==> src/rtl/alu_pkg.sv <==
// Shared opcode definitions for the ALU command responder.
// Opcodes 101..111 are reserved and reported as illegal.
package alu_pkg;

  localparam int OP_W = 3;

  localparam logic [OP_W-1:0] OP_ADD = 3'b000;
  localparam logic [OP_W-1:0] OP_SUB = 3'b001;
  localparam logic [OP_W-1:0] OP_AND = 3'b010;
  localparam logic [OP_W-1:0] OP_OR  = 3'b011;
  localparam logic [OP_W-1:0] OP_XOR = 3'b100;

  function automatic logic is_legal_op(input logic [OP_W-1:0] sel);
    return (sel <= OP_XOR);
  endfunction

endpackage

==> src/rtl/alu_rsp_fifo.sv <==
// Two-entry response FIFO between ALU compute and the response channel.
// The head is read straight from storage registers, so outputs are glitch-free.
module alu_rsp_fifo #(
  parameter int DW = 9
) (
  input  logic          clk,
  input  logic          rst,
  input  logic          push,
  input  logic          pop,
  input  logic [DW-1:0] wdata,
  output logic [DW-1:0] rdata,
  output logic [1:0]    count,
  output logic          full,
  output logic          empty
);

  logic [DW-1:0] mem [2];
  logic          wr_ptr;
  logic          rd_ptr;
  logic          push_ok;
  logic          pop_ok;

  assign full    = (count == 2'd2);
  assign empty   = (count == 2'd0);
  assign push_ok = push & ~full;
  assign pop_ok  = pop & ~empty;
  assign rdata   = mem[rd_ptr];

  // NOTE: storage is reset too, so the head reads as all-zero after reset.
  always_ff @(posedge clk or posedge rst) begin
    if (rst) begin
      mem[0] <= '0;
      mem[1] <= '0;
      wr_ptr <= 1'b0;
      rd_ptr <= 1'b0;
      count  <= 2'd0;
    end else begin
      if (push_ok) begin
        mem[wr_ptr] <= wdata;
        wr_ptr      <= ~wr_ptr;
      end
      if (pop_ok) rd_ptr <= ~rd_ptr;
      case ({push_ok, pop_ok})
        2'b10:   count <= count + 2'd1;
        2'b01:   count <= count - 2'd1;
        default: count <= count;
      endcase
    end
  end

endmodule

==> src/rtl/alu_cmd_responder.sv <==
// Valid/ready ALU command responder: results computed on acceptance and
// queued in a 2-entry FIFO so a stalled consumer never loses a result.
module alu_cmd_responder
  import alu_pkg::*;
#(
  parameter int W     = 4,
  parameter int CNT_W = 16,
  parameter int ERR_W = 8
) (
  input  logic             clk,
  input  logic             rst,
  input  logic             cmd_valid,
  output logic             cmd_ready,
  input  logic [W-1:0]     cmd_a,
  input  logic [W-1:0]     cmd_b,
  input  logic [OP_W-1:0]  cmd_sel,
  output logic             rsp_valid,
  input  logic             rsp_ready,
  output logic [W-1:0]     rsp_y,
  output logic [OP_W-1:0]  rsp_sel,
  output logic             rsp_c,
  output logic             rsp_err,
  output logic [CNT_W-1:0] op_cnt,
  output logic [ERR_W-1:0] err_cnt
);

  typedef struct packed {
    logic [W-1:0]    y;
    logic [OP_W-1:0] sel;
    logic            c;
    logic            err;
  } rsp_t;

  rsp_t       res;
  rsp_t       head;
  logic       accept;
  logic       pop;
  logic       full;
  logic       empty;
  logic [1:0] count;

  // Readiness depends only on FIFO occupancy, never on rsp_ready.
  assign cmd_ready = ~rst & ~full;
  assign accept    = cmd_valid & cmd_ready;
  assign rsp_valid = ~empty;
  assign pop       = rsp_valid & rsp_ready;

  // NOTE: every field gets a default first so no latch is inferred.
  always_comb begin
    res     = '0;
    res.sel = cmd_sel;
    res.err = ~is_legal_op(cmd_sel);
    case (cmd_sel)
      OP_ADD: {res.c, res.y} = {1'b0, cmd_a} + {1'b0, cmd_b};
      OP_SUB: begin
        res.y = cmd_a - cmd_b;
        res.c = (cmd_a < cmd_b);
      end
      OP_AND:  res.y = cmd_a & cmd_b;
      OP_OR:   res.y = cmd_a | cmd_b;
      OP_XOR:  res.y = cmd_a ^ cmd_b;
      default: res.y = '0;
    endcase
  end

  alu_rsp_fifo #(.DW($bits(rsp_t))) u_fifo (
    .clk   (clk),
    .rst   (rst),
    .push  (accept),
    .pop   (pop),
    .wdata (res),
    .rdata (head),
    .count (count),
    .full  (full),
    .empty (empty)
  );

  assign rsp_y   = head.y;
  assign rsp_sel = head.sel;
  assign rsp_c   = head.c;
  assign rsp_err = head.err;

  // NOTE: sequential state uses non-blocking assignments only.
  always_ff @(posedge clk or posedge rst) begin
    if (rst) begin
      op_cnt  <= '0;
      err_cnt <= '0;
    end else if (accept) begin
      if (op_cnt != '1) op_cnt <= op_cnt + CNT_W'(1);
      if (res.err && (err_cnt != '1)) err_cnt <= err_cnt + ERR_W'(1);
    end
  end

endmodule

==> config.mk <==
export PLATFORM = ihp-sg13g2
export DESIGN_NAME = alu_cmd_responder
export DESIGN_NICKNAME = d
export VERILOG_FILES = /design/src/rtl/alu_pkg.sv /design/src/rtl/alu_rsp_fifo.sv /design/src/rtl/alu_cmd_responder.sv
export SDC_FILE = /design/constraint.sdc
export NUM_CORES = 1
export LEC_CHECK = 0
export BUFFER_PORTS_ARGS = -buffer_cell sg13g2_buf_2
export CAP_MARGIN = 0
export CORE_ASPECT_RATIO = 1.2
export CORE_UTILIZATION = 35
export DETAILED_ROUTE_END_ITERATION = 10
export PLACE_DENSITY_LB_ADDON = 0.05
export SLEW_MARGIN = 25
export SYNTH_ARGS = -nofsm -noshare
export SYNTH_HDL_FRONTEND = slang
export SYNTH_SLANG_ARGS = --single-unit
==> constraint.sdc <==
create_clock -name clk -period 4 [get_ports clk]
set_clock_uncertainty 0.1 [all_clocks]
set_input_delay 0.2 -clock clk [delete_from_list [all_inputs] [get_ports clk]]
set_output_delay 0.2 -clock clk [all_outputs]
set_load 0.05 [all_outputs]
# == Word-level counts from Yosys, hierarchy flattened ==
# Cells that the tools add are included.
# totals
wordCells,59
output_inout_bits,35
input_bits,15
register_bits,46
# classes
reduce_logical,7
magnitude_cmp,5
bitwise,16
n_eq_ne,9
addsub,6
muxes,9
# op_table
operator,count
$mux 9,4
$pmux 4 s5,1
$bwmux 18,1
$add 16x1->16 const B,1
$ne 16x16->1 const B,1
$demux 9 s1,1
$add 8x1->8 const B,1
$ne 8x8->1 const B,1
$eq 3x2->1 const B,2
$not 1->1,6
$add 4x4->5,1
$and 1x1->1,5
$and 4x4->4,1
$eq 2x2->1 const B,2
$ge 2x2->1 const B,2
$lt 4x4->1,1
$not 1->2,2
$or 4x4->4,1
$pmux 2 s2,1
$reduce_and 2->1,2
$sub 4x4->4,1
$xor 4x4->4,1
$eq 3x1->1 const B,1
$eq 3x3->1 const B,1
other kinds (10),11

# == Longest topological paths before layout ==
# Gate-level depths: netlist of run 1.
# logic_depth
word_depth,7
mapped_depth,8
depth_no_buf,6

# == Modules after synthesis ==
# Synthesis of run 1 repeated with hierarchy kept, for this count alone.
# hier_totals
hier_cells,256
hier_area_um2,4586.7
# modules_own_cells
module,instances,cells_each,area_per_inst_um2,seq_area_each_um2
alu_cmd_responder,1,183,2768.7,1175.7
alu_rsp_fifo,1,73,1818.0,1077.8

# == Worst setup path after synthesis of run 1 ==
# OpenSTA, ideal clock, no wires.
# synth_timing
path_type,input -> register
start,in rst
end,reg op_cnt[9]
arrival_time_ns,1.734
stages,7
required_ns,3.770
n_path_buf,1
setup_time_ns,0.130
path_slack_ns,2.036
path_cell_list,inv_1 > nand3_1 > buf_4 > nor4_2 > and2_1 > nand3_1 > xnor2_1
# synth_between
elab_chain_cells,4
# synth_lines
item,line_no,text
from (decl),alu_cmd_responder.sv:11,"input logic rst,"
$not 1->1,alu_cmd_responder.sv:43,assign cmd_ready = ~rst & ~full;
$and 1x1->1,alu_cmd_responder.sv:43,
$and 1x1->1,alu_cmd_responder.sv:44,assign accept = cmd_valid & cmd_ready;
$reduce_and 2->1 (no line),-,
to (signal assigned),alu_cmd_responder.sv:89,if (op_cnt != '1) op_cnt <= op_cnt + CNT_W'(1);
to (decl),alu_cmd_responder.sv:23,"output logic [CNT_W-1:0] op_cnt,"
# Every way passes these cells.
# A chain may end at the register's enable or synchronous reset.

# == Worst setup path in the final report of run 1 ==
# layout_timing
start,reg u_fifo.count[0]
end,reg op_cnt[9]
# layout_between
elab_chain_cells,5
# layout_lines
item,line_no,text
from (decl),alu_rsp_fifo.sv:12,"output logic [1:0] count,"
from (signal assigned),alu_rsp_fifo.sv:44,2'b10: count <= count + 2'd1;
from (signal assigned),alu_rsp_fifo.sv:45,2'b01: count <= count - 2'd1;
from (signal assigned),alu_rsp_fifo.sv:46,default: count <= count;
$eq 2x2->1,alu_rsp_fifo.sv:23,assign full = (count == 2'd2);
$not 1->1,alu_cmd_responder.sv:43,
$and 1x1->1,alu_cmd_responder.sv:43,
$and 1x1->1,alu_cmd_responder.sv:44,
$reduce_and 2->1 (no line),-,
# Every way passes these cells.

==> flow_metrics.tcl, run 1 <==
set metrics [dict create \
    result_of_the_run "finished, final reports clean" \
    antenna-diode-count 0 \
    post-route-worst-setup-slack_ns 2.50 \
    syn_inst 269 \
    floorplan.tapcells 0 \
    fanout_violations 0 \
    avgSynthCellArea_um2 17.3 \
    worstMarginPinSlew_ns 0.375 \
    number_of_pins_exceeding_their_max_slew_limit_in_the_final_report 0 \
    endpoint "op_cnt[9]$_DFFE_PP0P_" \
    place_hpwl_um 6650 \
    placement.setup.worst_slack_ns 2.30 \
    num_io_pins 50 \
    postCtsSetupRepairBufs 0 \
    drt-metal2-wl_um 5040 \
    globalRouteOverflowTotal 0 \
    max-clock-path-buffers 2 \
    crit_chain "nand2b_1 -> nand3_1 -> nor4_2 -> and2_1 -> nand3_1 -> xnor2_1" \
    crit_slowest_cell "nand3_1" \
    floorplan.initialDensity_pct 35.6 \
    core.rowCount 33 \
    detailroute.wirelength.metal4_um 119 \
    drcViolationCount 0 \
    min_period_over_period_pct 37.6 \
    cts-buffers-inserted 9 \
    drtAntennaViolNets 0 \
    postSynth.topFlopCell "dfrbpq_1" \
    finalInstanceArea_mm2 0.00514 \
    remaining_max_slew_budget_at_the_tightest_pin_pct 85.0 \
    cts_hold_repair.buffers 0 \
    core-area_mm2 0.0131 \
    cts.sinks 46 \
    wl_per_cell_um 25.5 \
    p_per_area_mw_per_mm2 312 \
    die-area_mm2 0.0226 \
    final-seq-area_mm2 0.00225 \
    route.final.wire_length_um 8500 \
    max_clock_freq_ghz 0.665 \
    hold_path_class "in -> reg" \
    clkLatencyLatePin_ns 0.23 \
    criticalPathCategory "reg -> reg" \
    final.hold.worst_slack_ns 0.0232 \
    detailed_route_vias_per_instance 6.00 \
    synth_seq_area_share_pct 48.5 \
    finalNetCount 348 \
    grt_setup_unrepaired "false" \
    destination_of_the_worst_register_to_register_timing_path "op_cnt[9]$_DFFE_PP0P_" \
    synthesis_to_layout_area_growth_pct 10.7 \
    min_period_ns 1.50 \
    critPathMaxFanout 6 \
    groute.usage.overall_pct 5.38 \
    first_global_vias 2098 \
    regToRegSetupSlack_ns 2.50 \
    cts.reportedPaths.clkPinSlew_ns 0.05 \
    critical_path.startpoint_type "flip-flop" \
    fill_cells 854 \
    die_h_um 161 \
    ctsRootBufferMaster "buf_4" \
    die_x_um 140 \
    maxCapViolations 0 \
    globalplace.congestion 0.496 \
    critical_path.reg2reg.startpoint "u_fifo.count[0]$_DFFE_PP0P_" \
    hold_viol_final 0 \
    crit_path_end_kind "flip-flop" \
    syn-cell-area_mm2 0.00465 \
    cp_data_required_time_ns 4.02 \
    data_arrival_at_the_endpoint_of_the_critical_path_ns 1.52 \
    synth_cell_type_count 33 \
    power_leakage_nw 510 \
    post_route_cells_drive_above_1_share_pct 20.4 \
    worstSetupStartpoint "u_fifo.count[0]$_DFFE_PP0P_" \
    routed-wl-metal3_um 3330 \
    tritoncts "built" \
    combined_area_of_the_multi_input_logic_cells_mm2 0.00214 \
    grt_first_pass_wirelength_um 13600 \
    worstRegToRegCells 6 \
    postSynthNetCount 284 \
    final-setup-viol-count 0 \
    synth_warnings 1 \
    timing.setup.tns_ns 0 \
    route.vias.total 1997 \
    cpMostUsedCell "nand3_1" \
    cts_resized 0 \
    drt_first_pass_iters 4 \
    vdd.ir_drop.worst_uv 1470 \
    grt_start_max_net_pins 9 \
    highest_cell_delay_on_the_worst_timing_path_ns 0.32 \
    postSynthRegisterBits 46 \
    drt_iter0_markers 91 \
    post_placement_cell_area_mm2 0.00500 \
    grt_antenna_before_repair 0 \
    port-buffer-count 49 \
    htree_num_levels 3 \
]
flip-flops by register name, indices dropped and copies added, names as in the netlist:
register,flops
err_cnt,8
op_cnt,16
u_fifo.count,2
u_fifo.mem,18
u_fifo.rd_ptr,1
u_fifo.wr_ptr,1
metrics by stage:
step                      utilization, %  total power [mW]  instances
after floorplan                        -              1.29        269
after global placement              38.3              1.44        322
after detailed placement            38.3              1.44        322
after CTS                           39.4              1.63        333
after global routing                39.4              1.69        333
final                               39.4              1.61        333
layout make-up:
cell class	count	share of cell area [%]
Multi-Input combinational cell	201	41.5
Clock inverter	2	0.212
Sequential cell	46	43.8
Inverter	11	1.16
Clock buffer	9	2.54
Timing Repair Buffer	64	10.8
kinds of logic after synthesis:
group | count (synthesis) | share of synthesized area [%]
AO/OA/AOI/OAI | 55 | 11.8
XOR/XNOR | 25 | 7.81
buffers and inverters | 22 | 5.54
flip-flops | 46 | 48.5
multiplexers | 16 | 6.29
AND/OR/NAND/NOR | 105 | 20.1
routing by layer:
metal	share of wire, %	track usage (%)	up-vias
Metal2	59	15.2	889
Metal5	0	0	-
Metal4	1.4	0	0
Metal1	-	-	1084
Metal3	39	7.26	24
cell usage in the layout, fill, tap and decap left out:
master,count
nand2b_2,1
nand2b_1,10
mux2_1,15
a22oi_1,4
nor2_1,19
buf_2,49
buf_1,15
nand2_2,2
nand3_1,14
buf_4,9
o21ai_1,22
a221oi_1,4
nor4_1,2
a21oi_1,20
nand4_1,1
a21oi_2,1
or2_1,3
and4_1,1
xor2_1,8
a21o_1,4
nor2b_1,6
and3_1,4
dfrbpq_1,46
and2_1,6
xnor2_1,17
nor3_1,6
mux2_2,1
nor2_2,3
nor4_2,1
nand2_1,25
inv_1,13
nor3_2,1
Yosys cell counts (4+ instances only):
library cell	number	area, µm²
nor2_1	19	138
nor3_1	6	54.4
a22oi_1	4	43.4
nand2_1	25	181
and3_1	4	50.8
a21o_1	4	50.8
xnor2_1	17	247
nand3_1	14	127
dfrbpq_1	46	2250
nor2b_1	6	54.4
buf_8	4	94.3
nand2b_1	10	90.7
buf_1	4	29.0
and2_1	6	54.4
a221oi_1	4	58.1
a21oi_1	20	181
inv_1	11	59.9
o21ai_1	22	200
xor2_1	8	116
mux2_1	15	272
worst max-delay path, delay by kind of cell, from the launching register on:
kind	cells	cell delay, ns
simple gates	5	0.94
flops	1	0.24
xor+xnor	1	0.10
report_power, final:
| group | internal, mW | total, mW | switching (mW) |
|---|---|---|---|
| registers | 0.829 | 0.905 | 0.0766 |
| logic | 0.189 | 0.518 | 0.329 |
| clock network | 0.0842 | 0.184 | 0.0990 |
| total | 1.10 | 1.61 | 0.505 |
worst min path at each step:
stage | start | to | depth (start not counted)
after floorplan | u_fifo.mem[8]$_DFFE_PP0P_ | u_fifo.mem[8]$_DFFE_PP0P_ | 2
after global placement | u_fifo.mem[7]$_DFFE_PP0P_ | u_fifo.mem[7]$_DFFE_PP0P_ | 2
after detailed placement | u_fifo.mem[3]$_DFFE_PP0P_ | u_fifo.mem[3]$_DFFE_PP0P_ | 2
after CTS | rsp_ready | u_fifo.count[1]$_DFFE_PP0P_ | 2
after global routing | rsp_ready | u_fifo.count[1]$_DFFE_PP0P_ | 2
final | rsp_ready | u_fifo.count[1]$_DFFE_PP0P_ | 2
Power figures use the tool's default switching activity.
==> run 2, diff against run 1 <==
ABC_AREA = 1   (was not set)
clock period = 1.3 ns   (was 4 ns; I/O delays follow)
==> flow_metrics.tcl, run 2 <==
set metrics [dict create \
    remaining_max_slew_budget_at_the_tightest_pin_pct 86.4 \
    power_leakage_nw 444 \
    first_global_vias 2239 \
    syn_inst 309 \
    clkLatencyLatePin_ns 0.23 \
    floorplan.tapcells 0 \
    htree_num_levels 3 \
    finalNetCount 447 \
    hold_worst_path_end "u_fifo.mem[12]$_DFFE_PP0P_" \
    detailroute.wirelength.metal4_um 107 \
    cts.sinks 46 \
    crit_chain "nand2_2 -> nor3_2 -> nand4_1 -> buf_2 -> nor3_2 -> nand3_1 -> nor3_2 -> nand3_1 -> buf_4 -> nand2_2 -> nand2_1 -> nand2_1" \
    crit_path_end_kind "flip-flop" \
    place_hpwl_um 6850 \
    number_of_pins_exceeding_their_max_slew_limit_in_the_final_report 0 \
    max-clock-path-buffers 2 \
    globalplace.congestion 0.480 \
    data_arrival_at_the_endpoint_of_the_critical_path_ns 1.54 \
    largest_register "u_fifo.mem" \
    drtAntennaViolNets 0 \
    design_power_total_mw 5.12 \
    route.vias.total 2237 \
    die_x_um 139 \
    worstRegToRegCells 12 \
    synth_seq_area_share_pct 49.2 \
    cpMostUsedCell "nor3_2" \
    fanout_violations 0 \
    synth_largest_area_cell "dfrbpq_1" \
    core.rowCount 32 \
    core-area_mm2 0.0125 \
    route.final.wire_length_um 8680 \
    postSynthRegisterBits 46 \
    drt-metal2-wl_um 5120 \
    hold_viol_final 0 \
    netlist_top_cells_area "dfrbpq_1 49%, nand2_1 11%, o21ai_1 5.4%, nand3_1 5.2%, inv_1 4.4%" \
    largest_reg_flops 18 \
    min_period_ns 1.52 \
    yosys-top-cells-count "67 x nand2_1, 46 x dfrbpq_1, 37 x inv_1, 27 x o21ai_1" \
    grt_first_pass_wirelength_um 13600 \
    min_path_cells 3 \
    worstMarginPinSlew_ns 0.341 \
    synth_top_area_share_pct 49.2 \
    drt_iter0_markers 104 \
    criticalPathCategory "reg -> reg" \
    worstPathBufferInverterCount 2 \
    die_h_um 160 \
    grt_start_max_net_pins 9 \
    detailed_route_vias_per_instance 5.12 \
    top_layer_used "Metal4" \
    min-delay-start "cmd_sel[1]" \
    synth_warnings 1 \
    post_route_cells_drive_above_1_share_pct 22.7 \
    postSynthNetCount 324 \
    ctsRootBufferMaster "buf_4" \
    most_repeated_cell_in_the_gate_level_netlist_after_synthesis "nand2_1" \
    critical_path.startpoint_type "flip-flop" \
    groute.usage.overall_pct 5.39 \
    hold_path_class "in -> reg" \
    tritoncts "built" \
    vdd.ir_drop.worst_uv 13600 \
    highest_cell_delay_on_the_worst_timing_path_ns 0.20 \
    floorplan.initialDensity_pct 36.5 \
    port-buffer-count 49 \
    syn-cell-area_mm2 0.00458 \
    antenna-diode-count 0 \
    crit_slowest_cell "dfrbpq_2" \
    cts-buffers-inserted 9 \
    mostFrequentLayoutCell "buf_1" \
    num_io_pins 50 \
    reg.largest.list "u_fifo.mem x18, op_cnt x16, err_cnt x8" \
    critical_path.reg2reg.startpoint "op_cnt[1]$_DFFE_PP0P_" \
    result_of_the_run "complete, but fails checks" \
    cp_data_required_time_ns 1.32 \
    globalRouteOverflowTotal 0 \
    destination_of_the_worst_register_to_register_timing_path "op_cnt[1]$_DFFE_PP0P_" \
    min_period_over_period_pct 117 \
    postSynth.topFlopCell "dfrbpq_1" \
    most-common-layout-cells "63 x buf_1, 59 x nand2_1, 53 x buf_2" \
    final-setup-viol-count 16 \
    post-route-worst-setup-slack_ns -0.225 \
    maxCapViolations 0 \
    routed-wl-metal3_um 3460 \
    avgSynthCellArea_um2 14.8 \
    max_clock_freq_ghz 0.656 \
    synth_cell_type_count 24 \
    die-area_mm2 0.0223 \
    grt_antenna_before_repair 0 \
    failed_checks "negative setup slack" \
    drt_first_pass_iters 6 \
    regToRegSetupSlack_ns -0.22 \
    wl_per_cell_um 19.9 \
    grt_setup_unrepaired "true" \
    drcViolationCount 0 \
    placement.setup.worst_slack_ns -0.183 \
    cts.reportedPaths.clkPinSlew_ns 0.05 \
    path_delay_family "simple AND/OR/NAND/NOR gates" \
    critPathMaxFanout 8 \
    synthesis_to_layout_area_growth_pct 25.9 \
    timing.setup.tns_ns -3.38 \
    p_per_area_mw_per_mm2 889 \
]
==> run 2: kinds of logic (layout without fill, tap and decap cells) <==
kind of cell | Yosys count | after routing | synth area share (%)
muxes | 10 | 10 | 3.97
DFF | 46 | 46 | 49.2
buffers and inverters | 45 | 173 | 6.54
AOI/OAI and AO/OA | 41 | 41 | 8.33
and+or+nand+nor | 154 | 154 | 27.8
xor gates and xnor gates | 13 | 13 | 4.12
==> run 2: worst max-delay path by stage <==
stage               cells after the start                  start  slack (ns)                      to
CTS                                    12  op_cnt[1]$_DFFE_PP0P_       -0.20   op_cnt[0]$_DFFE_PP0P_
global route                           12  op_cnt[1]$_DFFE_PP0P_       -0.37  op_cnt[14]$_DFFE_PP0P_
detailed placement                     11  op_cnt[1]$_DFFE_PP0P_       -0.18  op_cnt[14]$_DFFE_PP0P_
global placement                       13  op_cnt[1]$_DFFE_PP0P_       -0.15   op_cnt[5]$_DFFE_PP0P_
finish                                 12  op_cnt[1]$_DFFE_PP0P_       -0.22   op_cnt[1]$_DFFE_PP0P_
floorplan                              11  op_cnt[1]$_DFFE_PP0P_       -0.39   op_cnt[9]$_DFFE_PP0P_
==> run 2: per-layer routing <==
layer | GRT usage, % | vias to the layer above
Metal1 | - | 1292
Metal2 | 14.6 | 924
Metal3 | 7.76 | 21
Metal4 | 0 | 0
Metal5 | 0 | -
==> run 2: tightest hold or removal path, stage by stage <==
cell,delay [ns]
buf_2,0.08
inv_1,0.10
a21oi_1,0.08
==> run 2: power by group <==
part | switching, mW | total (mW) | internal (mW)
combinational | 1.12 | 1.78 | 0.656
sequential | 0.175 | 2.72 | 2.54
clock | 0.325 | 0.627 | 0.302
==> run 2: repair_timing <==
action,CTS,global route
hold buffers,1,0
gates resized for setup,1,9
pin swaps,2,3
setup buffers,2,16
setup endpoints to repair,17,20
hold endpoints to repair,1,0
==> run 2: per-stage QoR <==
stage,hold slack (ns),std cells,instance area [µm²],utilization (%)
final,0.0178,437,5760,45.9
after global routing,0.00960,437,5760,45.9
after CTS,0.00671,421,5600,44.7
after detailed placement,0.184,402,5390,43.0
after global placement,0.182,402,5390,43.0
after floorplan,0.0912,309,4620,-
==> run 2: final cells by class <==
cell class                 count  area (µm²)
clock inverter                 2        10.9
multi-input combinational    218        2080
sequential                    46        2260
timing repair buffer         118        1010
clock buffer                  14         167
fill                         805        6780
inverter                      39         225
